## src/rtl/present_rx_pipe.sv

```systemverilog
// present_rx_pipe: PRESENT receive stage. Takes one Hamming-protected
// ciphertext frame per rx_valid/rx_ready handshake, corrects each 16-bit
// lane, decrypts the 64-bit result and queues {plaintext, error} in a FIFO.
// Optional feature macro: PRESENT_RX_SECDED_EN (22-bit lanes with overall
// parity, double-error detection). Undefined: 21-bit SEC lanes.
// Ports:
//   clk, rst            clock, synchronous active-high reset
//   rx_valid/rx_ready   frame handshake; rx_data = 4 lanes of CW_W bits
//   key                 80-bit decryption key, sampled on accept
//   msg_valid/msg_ready FIFO head handshake; msg, msg_err = head payload
//   corr_cnt            corrected lanes since reset (saturating)
//   frame_cnt           accepted frames since reset (wrapping)
//   busy                frame in flight

// Iterative PRESENT-80 decryptor: 31 forward key-schedule steps to reach the
// last round key, then 31 inverse rounds. rst loads ct/key; finish holds
// high until the next rst.
module present_decrypt (
   input  logic        clk,
   input  logic        rst,
   input  logic [79:0] key,
   input  logic [63:0] ct,
   output logic [63:0] pt,
   output logic        finish
);
   localparam logic [63:0] SBOX = 64'h2174_8FE3_DA09_B65C;
   localparam logic [63:0] SINV = 64'hA970_364B_D21C_8FE5;

   logic [63:0] st, p_inv, st_inv;
   logic [79:0] kr, k_fwd, k_bwd, k_rot, k_tmp;
   logic [4:0]  rc;
   logic        dec, fin;

   // Forward and inverse key update for round counter rc
   always_comb begin
      k_rot        = {kr[18:0], kr[79:19]};
      k_fwd        = k_rot;
      k_fwd[79:76] = SBOX[{k_rot[79:76], 2'b00} +: 4];
      k_fwd[19:15] = k_rot[19:15] ^ rc;
      k_tmp        = kr;
      k_tmp[19:15] = kr[19:15] ^ rc;
      k_tmp[79:76] = SINV[{kr[79:76], 2'b00} +: 4];
      k_bwd        = {k_tmp[60:0], k_tmp[79:61]};
   end

   // Inverse pLayer (bit i <- bit 16*(i%4) + i/4) then inverse S-box layer
   always_comb begin
      p_inv  = '0;
      st_inv = '0;
      for (int i = 0; i < 64; i++) p_inv[i] = st[16*(i%4) + i/4];
      for (int n = 0; n < 16; n++)
         st_inv[4*n +: 4] = SINV[{p_inv[4*n +: 4], 2'b00} +: 4];
   end

   always_ff @(posedge clk) begin
      if (rst) begin
         st  <= ct;
         kr  <= key;
         rc  <= 5'd1;
         dec <= 1'b0;
         fin <= 1'b0;
      end else if (!fin) begin
         if (!dec) begin
            kr <= k_fwd;
            if (rc == 5'd31) begin
               dec <= 1'b1;
               st  <= st ^ k_fwd[79:16];
            end else begin
               rc <= rc + 5'd1;
            end
         end else begin
            kr <= k_bwd;
            st <= st_inv ^ k_bwd[79:16];
            if (rc == 5'd1) fin <= 1'b1;
            else            rc  <= rc - 5'd1;
         end
      end
   end

   assign pt     = st;
   assign finish = fin;
endmodule

module present_rx_pipe #(
   parameter int unsigned FIFO_DEPTH = 4,
   parameter int unsigned CNT_W      = 16
`ifdef PRESENT_RX_SECDED_EN
   , localparam int unsigned CW_W = 22
`else
   , localparam int unsigned CW_W = 21
`endif
) (
   input  logic              clk,
   input  logic              rst,
   input  logic              rx_valid,
   output logic              rx_ready,
   input  logic [4*CW_W-1:0] rx_data,
   input  logic [79:0]       key,
   output logic              msg_valid,
   input  logic              msg_ready,
   output logic [63:0]       msg,
   output logic              msg_err,
   output logic [CNT_W-1:0]  corr_cnt,
   output logic [CNT_W-1:0]  frame_cnt,
   output logic              busy
);
   localparam int unsigned PTR_W = $clog2(FIFO_DEPTH);
   localparam int unsigned CNT_FW = PTR_W + 1;
   localparam int unsigned SUM_W = CNT_W + 3;

   typedef enum logic [2:0] {IDLE, DECODE, START, RUN, PUSH} state_t;
   state_t state, state_n;

   logic [4*CW_W-1:0] data_q;
   logic [79:0]       key_q;
   logic [63:0]       ct_q, ct_dec, dec_pt;
   logic              unc_q, unc_any, dec_finish, dec_rst;
   logic [2:0]        corr_n;
   logic [17:0]       lane_r;
   logic [SUM_W-1:0]  corr_sum;
   logic [CNT_W-1:0]  corr_sat, corr_cnt_q, frame_cnt_q;
   logic              accept, load_ct, push, pop, rx_ready_q;
   logic [64:0]       fifo_mem [FIFO_DEPTH];
   logic [PTR_W-1:0]  wr_ptr, rd_ptr;
   logic [CNT_FW-1:0] count, count_n;

   // Lane decoder: returns {uncorrectable, corrected, data[15:0]}
   function automatic logic [17:0] lane_dec(input logic [CW_W-1:0] cw);
      logic [4:0]  s;
      logic [20:0] c;
      logic        corr, unc;
      s    = '0;
      c    = cw[20:0];
      corr = 1'b0;
      unc  = 1'b0;
      for (int p = 1; p <= 21; p++) if (cw[p-1]) s = s ^ 5'(p);
`ifdef PRESENT_RX_SECDED_EN
      // P bad with s=0 means only the overall parity bit flipped
      if (s == 5'd0) begin
         corr = ^cw;
      end else if (s > 5'd21 || !(^cw)) begin
         unc = 1'b1;
      end else begin
         c[s - 5'd1] = ~c[s - 5'd1];
         corr        = 1'b1;
      end
`else
      if (s > 5'd21) begin
         unc = 1'b1;
      end else if (s != 5'd0) begin
         c[s - 5'd1] = ~c[s - 5'd1];
         corr        = 1'b1;
      end
`endif
      // Data occupies the non-power-of-two positions in ascending order
      return {unc, corr, c[20:16], c[14:8], c[6:4], c[2]};
   endfunction

   // Four-lane correction of the registered frame
   always_comb begin
      ct_dec  = '0;
      corr_n  = '0;
      unc_any = 1'b0;
      lane_r  = '0;
      for (int k = 0; k < 4; k++) begin
         lane_r             = lane_dec(data_q[CW_W*k +: CW_W]);
         ct_dec[16*k +: 16] = lane_r[15:0];
         corr_n             = corr_n + 3'(lane_r[16]);
         unc_any            = unc_any | lane_r[17];
      end
      corr_sum = SUM_W'(corr_cnt_q) + SUM_W'(corr_n);
      corr_sat = (corr_sum[SUM_W-1:CNT_W] != '0) ? '1 : corr_sum[CNT_W-1:0];
   end

   // FSM state register
   always_ff @(posedge clk) begin
      if (rst) state <= IDLE;
      else     state <= state_n;
   end

   // FSM next state
   always_comb begin
      state_n = state;
      case (state)
         IDLE:    if (rx_valid && rx_ready_q) state_n = DECODE;
         DECODE:  state_n = unc_any ? PUSH : START;
         START:   state_n = RUN;
         RUN:     if (dec_finish) state_n = PUSH;
         PUSH:    state_n = IDLE;
         default: state_n = IDLE;
      endcase
   end

   // FSM control outputs
   always_comb begin
      accept  = 1'b0;
      load_ct = 1'b0;
      push    = 1'b0;
      case (state)
         IDLE:    accept  = rx_valid & rx_ready_q;
         DECODE:  load_ct = 1'b1;
         PUSH:    push    = 1'b1;
         default: ;
      endcase
   end

   assign dec_rst = rst | (state == START);
   assign pop     = msg_ready & (count != '0);
   assign count_n = count + CNT_FW'(push) - CNT_FW'(pop);

   present_decrypt u_dec (
      .clk    (clk),
      .rst    (dec_rst),
      .key    (key_q),
      .ct     (ct_q),
      .pt     (dec_pt),
      .finish (dec_finish)
   );

   // Frame capture, counters and FIFO pointers
   always_ff @(posedge clk) begin
      if (rst) begin
         data_q      <= '0;
         key_q       <= '0;
         ct_q        <= '0;
         unc_q       <= 1'b0;
         corr_cnt_q  <= '0;
         frame_cnt_q <= '0;
         wr_ptr      <= '0;
         rd_ptr      <= '0;
         count       <= '0;
         rx_ready_q  <= 1'b0;
      end else begin
         if (accept) begin
            data_q      <= rx_data;
            key_q       <= key;
            frame_cnt_q <= frame_cnt_q + CNT_W'(1);
         end
         if (load_ct) begin
            ct_q       <= ct_dec;
            unc_q      <= unc_any;
            corr_cnt_q <= corr_sat;
         end
         if (push) wr_ptr <= wr_ptr + PTR_W'(1);
         if (pop)  rd_ptr <= rd_ptr + PTR_W'(1);
         count      <= count_n;
         rx_ready_q <= (state_n == IDLE) && (count_n < CNT_FW'(FIFO_DEPTH));
      end
   end

   // FIFO storage; uncorrectable frames carry zero plaintext
   always_ff @(posedge clk) begin
      if (push) fifo_mem[wr_ptr] <= {unc_q, unc_q ? 64'd0 : dec_pt};
   end

   assign rx_ready  = rx_ready_q;
   assign msg_valid = (count != '0);
   assign msg       = msg_valid ? fifo_mem[rd_ptr][63:0] : 64'd0;
   assign msg_err   = msg_valid & fifo_mem[rd_ptr][64];
   assign corr_cnt  = corr_cnt_q;
   assign frame_cnt = frame_cnt_q;
   assign busy      = (state != IDLE);
endmodule

```

## config.mk

```make
export PLATFORM = ihp-sg13g2
export DESIGN_NAME = present_rx_pipe
export DESIGN_NICKNAME = d
export VERILOG_FILES = /design/src/rtl/present_rx_pipe.sv
export SDC_FILE = /design/constraint.sdc
export NUM_CORES = 2
export LEC_CHECK = 0
export ABC_AREA = 1
export BUFFER_PORTS_ARGS = -buffer_cell sg13g2_buf_2
export CAP_MARGIN = 20
export CORE_UTILIZATION = 45
export CTS_BUF_LIST = sg13g2_buf_16
export CTS_CLUSTER_SIZE = 6
export DETAILED_ROUTE_END_ITERATION = 8
export SLEW_MARGIN = 15
export SYNTH_ARGS = -nofsm -noshare
export SYNTH_HDL_FRONTEND = slang
export SYNTH_SLANG_ARGS = --single-unit
```

## constraint.sdc

```tcl
create_clock -name clk -period 6.7 [get_ports clk]
set_input_delay 0.335 -clock clk [delete_from_list [all_inputs] [get_ports clk]]
set_output_delay 0.335 -clock clk [all_outputs]
set_load 0.01 [all_outputs]
```

== Word-level counts from Yosys, hierarchy flattened ==
Memory sizes are Yosys's and may differ from the RTL's. A register that Yosys moved wholly into a read port is not among the register bits.
Cells that the tools add are included.

* Register bits: 423
* Memory bits (writable): 260
* Input port bits: 168
* Output and inout port bits: 100
* Memories kept: 1

{| class="wikitable"
|+ Memory list
! memory !! depth !! width !! rd ports !! clocked after memory_dff !! write ports !! RTL line !! text
|-
| fifo_mem || 4 || 65 || 1 || 1 || 1 || 123 || <nowiki>logic [64:0] fifo_mem [FIFO_DEPTH];</nowiki>
|}

* Add/sub/neg operators: 15
* Magnitude comparators: 13
* Equal/unequal tests: 9
* Shifts and indexed selects: 18
* Mux-type cells: 153
* Bitwise gates (word level): 96
* Reduce and logical (&&, ||, !) cells: 18

{| class="wikitable"
|+ Operator list
! kind !! number
|-
| variable part select 64 x 7 -> 4 bit, first input constant || 18
|-
| two-way mux 64 bit || 6
|-
| two-way mux 80 bit || 3
|-
| two-way mux 21 bit || 8
|-
| two-way mux 5 bit || 27
|-
| two-way mux 4 bit || 32
|-
| bitwise XOR 64 bit || 2
|-
| bitwise mux 21 bit || 4
|-
| inverter 2 bit || 36
|-
| inverter 3 bit || 24
|-
| two-way mux 3 bit || 19
|-
| two-way mux 1 bit || 34
|-
| subtractor 5 x 1 -> 5 bit, second input constant || 5
|-
| less-than comparator 5 x 6 -> 1 bit, second input constant || 4
|-
| binary-select mux 1 bit (select 5 bit) || 4
|-
| demux 1 bit (select 5 bit) || 4
|-
| >= comparator 5 x 1 -> 1 bit, second input constant || 4
|-
| greater-than comparator 5 bit, second input constant || 4
|-
| two-way mux 2 bit || 10
|-
| nonzero test 5 bit || 4
|-
| adder 16 x 3 -> 17 bit || 1
|-
| adder 16 x 1 -> 16 bit, second input constant || 1
|-
| two-way mux 16 bit || 1
|-
| inverter 1 bit, first input constant || 16
|-
| 25 further kinds || 51
|}

== Logic depth before layout (Yosys ltp) ==
* Depth after elaboration: 46
* Depth in mapped cells: 37
* Depth with buffers taken out: 35

== Cells and area by module ==
From an unflattened synthesis, not the netlist that was laid out.

* Cells, all modules: 5234
* Area, all modules: 76801.9 µm²

{| class="wikitable"
|+ By module, submodules not included
! module !! instances !! cells an instance !! area each (µm²)
|-
| present_rx_pipe || 1 || 3195 || 50127.1
|-
| present_decrypt || 1 || 2039 || 26674.7
|}

== Least setup slack after synthesis ==
Ideal clock, no wire load.

* Kind: reg2reg
* Start: reg data_q[69]
* End: reg corr_cnt_q[10], in the netlist corr_cnt[10]
* Setup time: 127 ps
* Data arrival time: 2239 ps
* Path slack: 4334 ps
* Stages on the path, launching flop included: 22
* Clock period less this slack: 2366 ps
* Cell sequence: dfrbpq_1 -> buf_8 -> xor2_1 -> xnor2_1 -> xnor2_1 -> xnor2_1 -> buf_2 -> nand4_1 -> nand2_1 -> nand3_1 -> a21oi_2 -> xnor2_1 -> nor2b_2 -> nor2b_2 -> nor3_2 -> buf_8 -> nand3_1 -> buf_4 -> or2_1 -> buf_8 -> buf_16 -> a21oi_2

* Longest elaborated chain between the ends: 29

{| class="wikitable"
|+ Ends and longest elaborated chain
! what !! RTL line !! text
|-
| start, declared || 114 || <nowiki>logic [4*CW_W-1:0] data_q;</nowiki>
|-
| start signal, assigned || 235 || <nowiki>data_q <= rx_data;</nowiki>
|-
| two-way mux 3 bit * || 136 || <nowiki>for (int p = 1; p <= 21; p++) if (cw[p-1]) s = s ^ 5'(p);</nowiki>
|-
| two-way mux 4 bit * || 136 ||
|-
| inverter 2 bit (no source line) || n/a ||
|-
| two-way mux 4 bit * (2 in a row) || 136 ||
|-
| inverter 3 bit (no source line) || n/a ||
|-
| two-way mux 4 bit * (2 in a row) || 136 ||
|-
| inverter 3 bit (no source line) || n/a ||
|-
| two-way mux 4 bit * (2 in a row) || 136 ||
|-
| (+9 left out) || n/a ||
|-
| inverter 3 bit (no source line) || n/a ||
|-
| two-way mux 5 bit * || 136 ||
|-
| parallel branches: the longest is 2 deep, another holds greater-than comparator 5 bit || n/a ||
|-
| two-way mux 1 bit * || 148 || <nowiki>if (s > 5'd21) begin</nowiki>
|-
| adder 3 x 1 -> 3 bit * || 168 || <nowiki>corr_n = corr_n + 3'(lane_r[16]);</nowiki>
|-
| adder 16 x 3 -> 17 bit * || 171 || <nowiki>corr_sum = SUM_W'(corr_cnt_q) + SUM_W'(corr_n);</nowiki>
|-
| nonzero test 3 bit || 172 || <nowiki>corr_sat = (corr_sum[SUM_W-1:CNT_W] != '0) ? '1 : corr_sum[CNT_W-1:0];</nowiki>
|-
| two-way mux 16 bit * || 172 ||
|-
| end signal, assigned || 242 || <nowiki>corr_cnt_q <= corr_sat;</nowiki>
|-
| end, declared || 121 || <nowiki>logic [CNT_W-1:0] corr_sat, corr_cnt_q, frame_cnt_q;</nowiki>
|}

Mark *: on every way between the ends.
A chain may end at the register's enable or synchronous reset.

== Worst setup path in the final report ==
* Start: reg data_q[39]
* End: reg corr_cnt_q[6], in the netlist corr_cnt[6]

* Longest elaborated chain between the ends: 14

{| class="wikitable"
|+ Ends and longest elaborated chain
! what !! RTL line
|-
| two-way mux 5 bit * || 136
|-
| inverter 2 bit (no source line) || n/a
|-
| two-way mux 5 bit * || 136
|-
| inverter 3 bit (no source line) || n/a
|-
| two-way mux 5 bit * || 136
|-
| parallel branches: the longest is 2 deep, another holds greater-than comparator 5 bit || n/a
|-
| two-way mux 1 bit * || 148
|-
| adder 1 x 1 -> 2 bit * || 168
|-
| adder 2 x 1 -> 3 bit * || 168
|-
| adder 3 x 1 -> 3 bit * || 168
|-
| adder 16 x 3 -> 17 bit * || 171
|-
| nonzero test 3 bit || 172
|-
| two-way mux 16 bit * || 172
|}

Marks and branches as above.

==> results.toml <==
[setup_path]
worst-path-max-fanout = 8
crit_type = "flop to flop"
cp-end-kind = "flop"
crit_arrival_ns = 3.42
reg2reg_depth = 18
required_ns = 6.96
start_kind = "flop"

[synth]
synth_xor_area_share_pct = 6.07
synth_seq_cells = 757
yosys-mux-area-fraction_pct = 3.27
synth_comb_area_leader = "compound AO/OA/AOI/OAI gates"
syn_area_um2 = 75400
syn-mean-instance-area_um2 = 14.8
synth_warnings = 1
yosysUniqueCellTypes = 36
yosysSeqAreaShare_pct = 49.2
synth_ff_type = "dfrbpq_1"
syn-instance-count = 5103
synth_compound_area_share_pct = 17.9
yosys.area_share.simple_pct = 14.1

[timing]
drv_fanout = 1
max_slew_margin_pct = 78.2
fmax_ghz = 0.316
fin_crit_ns = 3.16
hold_viol = 0
tns_ns = 0
worst_pin_slew_ns = 0.547
hold_slack_ns = 0.101
fin_crit_sh_pct = 47.2
setup_violations = 0
slew_viol_final = 0
rsz0062_at_grt = "no"
skew_ns = 0.0124

[global_route]
grt_pass1_vias = 35800
grt_use_total_pct = 11.4
grt_antenna_before_repair = 0
grt_first_pass_wirelength_mm = 260
grt_max_degree = 17
gr-total-overflow = 0

[clock_tree]
cts_tree = "done"
cts-root-buf = "buf_16"
numClockSinks = 757
clkLatencyLatePin_ns = 0.40
h-tree-depth = 5
cts_setup_buffers = 0
cts-hold-fix-buffers = 0
numCtsBuffers = 176
clk_path_buf_depth = 4
cts.clk_slew.worst_paths_ns = 0.02
cts_resized = 0

[final_layout]
seqCellArea_um2 = 37100
area_growth_pct = 19.9
drive_gt1_share_pct = 8.01
fillers = 9238
nNetsFinal = 6406
multi_input_area_um2 = 31200
antenna-diode-count = 0

[job]
drv_cap = 0

[placement]
portBuffers = 267
routabilityCongestion = 0.575
hpwlAfterDp_mm = 143

[routing]
ant_nets = 0
drc = 0
vias_per_cell = 5.73
routed_wl_mm = 177
vias = 35800
wl_per_cell_um = 28.3
firstDrtPassIters = 5
drt_iter0_drc = 2355

[floorplan]
num_tap_cells = 0
coreArea_um2 = 165000
die_area_um2 = 197000
start_util_pct = 45.6
die_h_um = 444
row_count = 107
io_pins = 268
chipWidth_um = 444

[pwr]
p_leak_uw = 5.18
p_per_area_nw_per_um2 = 227
vdd_drop_max_mv = 7.30

[outcome]
status = "finished with violations"
violations = "max-fanout violations"

[hold_path]
hp-class = "primary input to flop"
min_path_cells = 3
==> final timing paths <==
check	from	to	slack (ns)
min reg2reg	fifo_mem[2][17]$_DFFE_PP_	fifo_mem[2][17]$_DFFE_PP_	0.29
min	rx_data[46]	data_q[46]$_SDFFE_PP0P_	0.10
max reg2reg	data_q[39]$_SDFFE_PP0P_	corr_cnt[6]$_SDFFE_PP0P_	3.54
max	data_q[39]$_SDFFE_PP0P_	corr_cnt[6]$_SDFFE_PP0P_	3.54
==> cell usage in the layout (no fill, tap or decap), drive strengths merged, types with 136 or more instances in the layout <==
master | Yosys | layout
tiehi | 1 | 757
mux2 | 136 | 136
o21ai | 622 | 622
nand2 | 619 | 619
a21oi | 767 | 767
inv | 609 | 611
nand3 | 144 | 144
xnor2 | 228 | 228
buf | 456 | 834
nor2 | 452 | 452
dfrbpq | 757 | 757
==> synth_stat cells (12+ instances only) <==
master      n  area (um^2)
nand2_1   605         4390
buf_8      16          377
inv_1     589         3210
nand3_1   144         1310
nand2b_1   31          281
mux2_1    136         2470
nand2_2    14          152
xor2_1     87         1260
a22oi_1    61          662
o21ai_1   622         5640
nor3_1     49          445
nor2_1    449         3260
inv_2      19          138
xnor2_1   228         3310
buf_1     381         2770
nor2b_1    25          227
dfrbpq_1  757        37100
buf_2      47          426
a21oi_1   755         6850
a21oi_2    12          174
nand4_1    14          152
==> state kept, by name, summed over array words and instances, names as in the netlist, 4 cells and up, named ones only <==
name,count
corr_cnt,16
ct_q,64
data_q,84
fifo_mem,260
frame_cnt,16
key_q,80
u_dec.k_bwd,4
u_dec.k_fwd,4
u_dec.kr,80
u_dec.pt,64
u_dec.rc,5
u_dec.st_inv,64
==> metrics by stage <==
stage	setup WS [ns]	total power, uW	cell area [um^2]	instances	utilization (%)
floorplan	4.33	13300	80900	5859	-
finish	3.54	20500	90400	6239	54.7
detailed placement	3.57	14900	82400	6060	49.8
global route	3.20	21500	90400	6239	54.7
global placement	3.68	14800	82400	6060	49.8
CTS	3.56	20400	90400	6239	54.7
==> cell type report <==
type,instances,share of cell area (%)
multi-input combinational,3280,34.5
timing repair buffer,657,5.81
tie,757,6.08
sequential,757,41.0
inverter,609,3.71
clock buffer,177,8.88
clock inverter,2,0.0181
==> cells by family after synthesis <==
family,after synthesis
muxes,136
and+or+nand+nor,1368
xor gates and xnor gates,315
buffers and inverters,1065
other,1
AOI/OAI and AO/OA,1461
DFF,757
==> per-layer routing <==
| metal | global-route usage (%) | wire [um] | up-vias |
|---|---|---|---|
| Metal5 | 0 | 180 | - |
| Metal4 | 0.528 | 9660 | 14 |
| Metal3 | 19.0 | 81000 | 988 |
| Metal2 | 26.6 | 86100 | 16100 |
| Metal1 | - | - | 18600 |
==> worst max-delay path, cell delays in order (launching register included) <==
cell and delay, ns:
dfrbpq_1 0.26, xnor2_1 0.14, xnor2_1 0.14, xnor2_1 0.15, xor2_1 0.24, nand3_1 0.23, nor2_1 0.12, nand3_1 0.09
nand2_1 0.12, nand3_1 0.13, a21oi_1 0.14, a21oi_2 0.06, nor2b_2 0.06, nor2b_2 0.07, nor3_2 0.23, nand3_1 0.27
or2_1 0.22, buf_1 0.22, a21oi_1 0.12
==> power breakdown <==
group	internal (uW)	switching (uW)
Clock	3840	1640
Combinational	2230	4500
Sequential	7560	714
Total	13600	6850
Power figures use the tool's default switching activity.
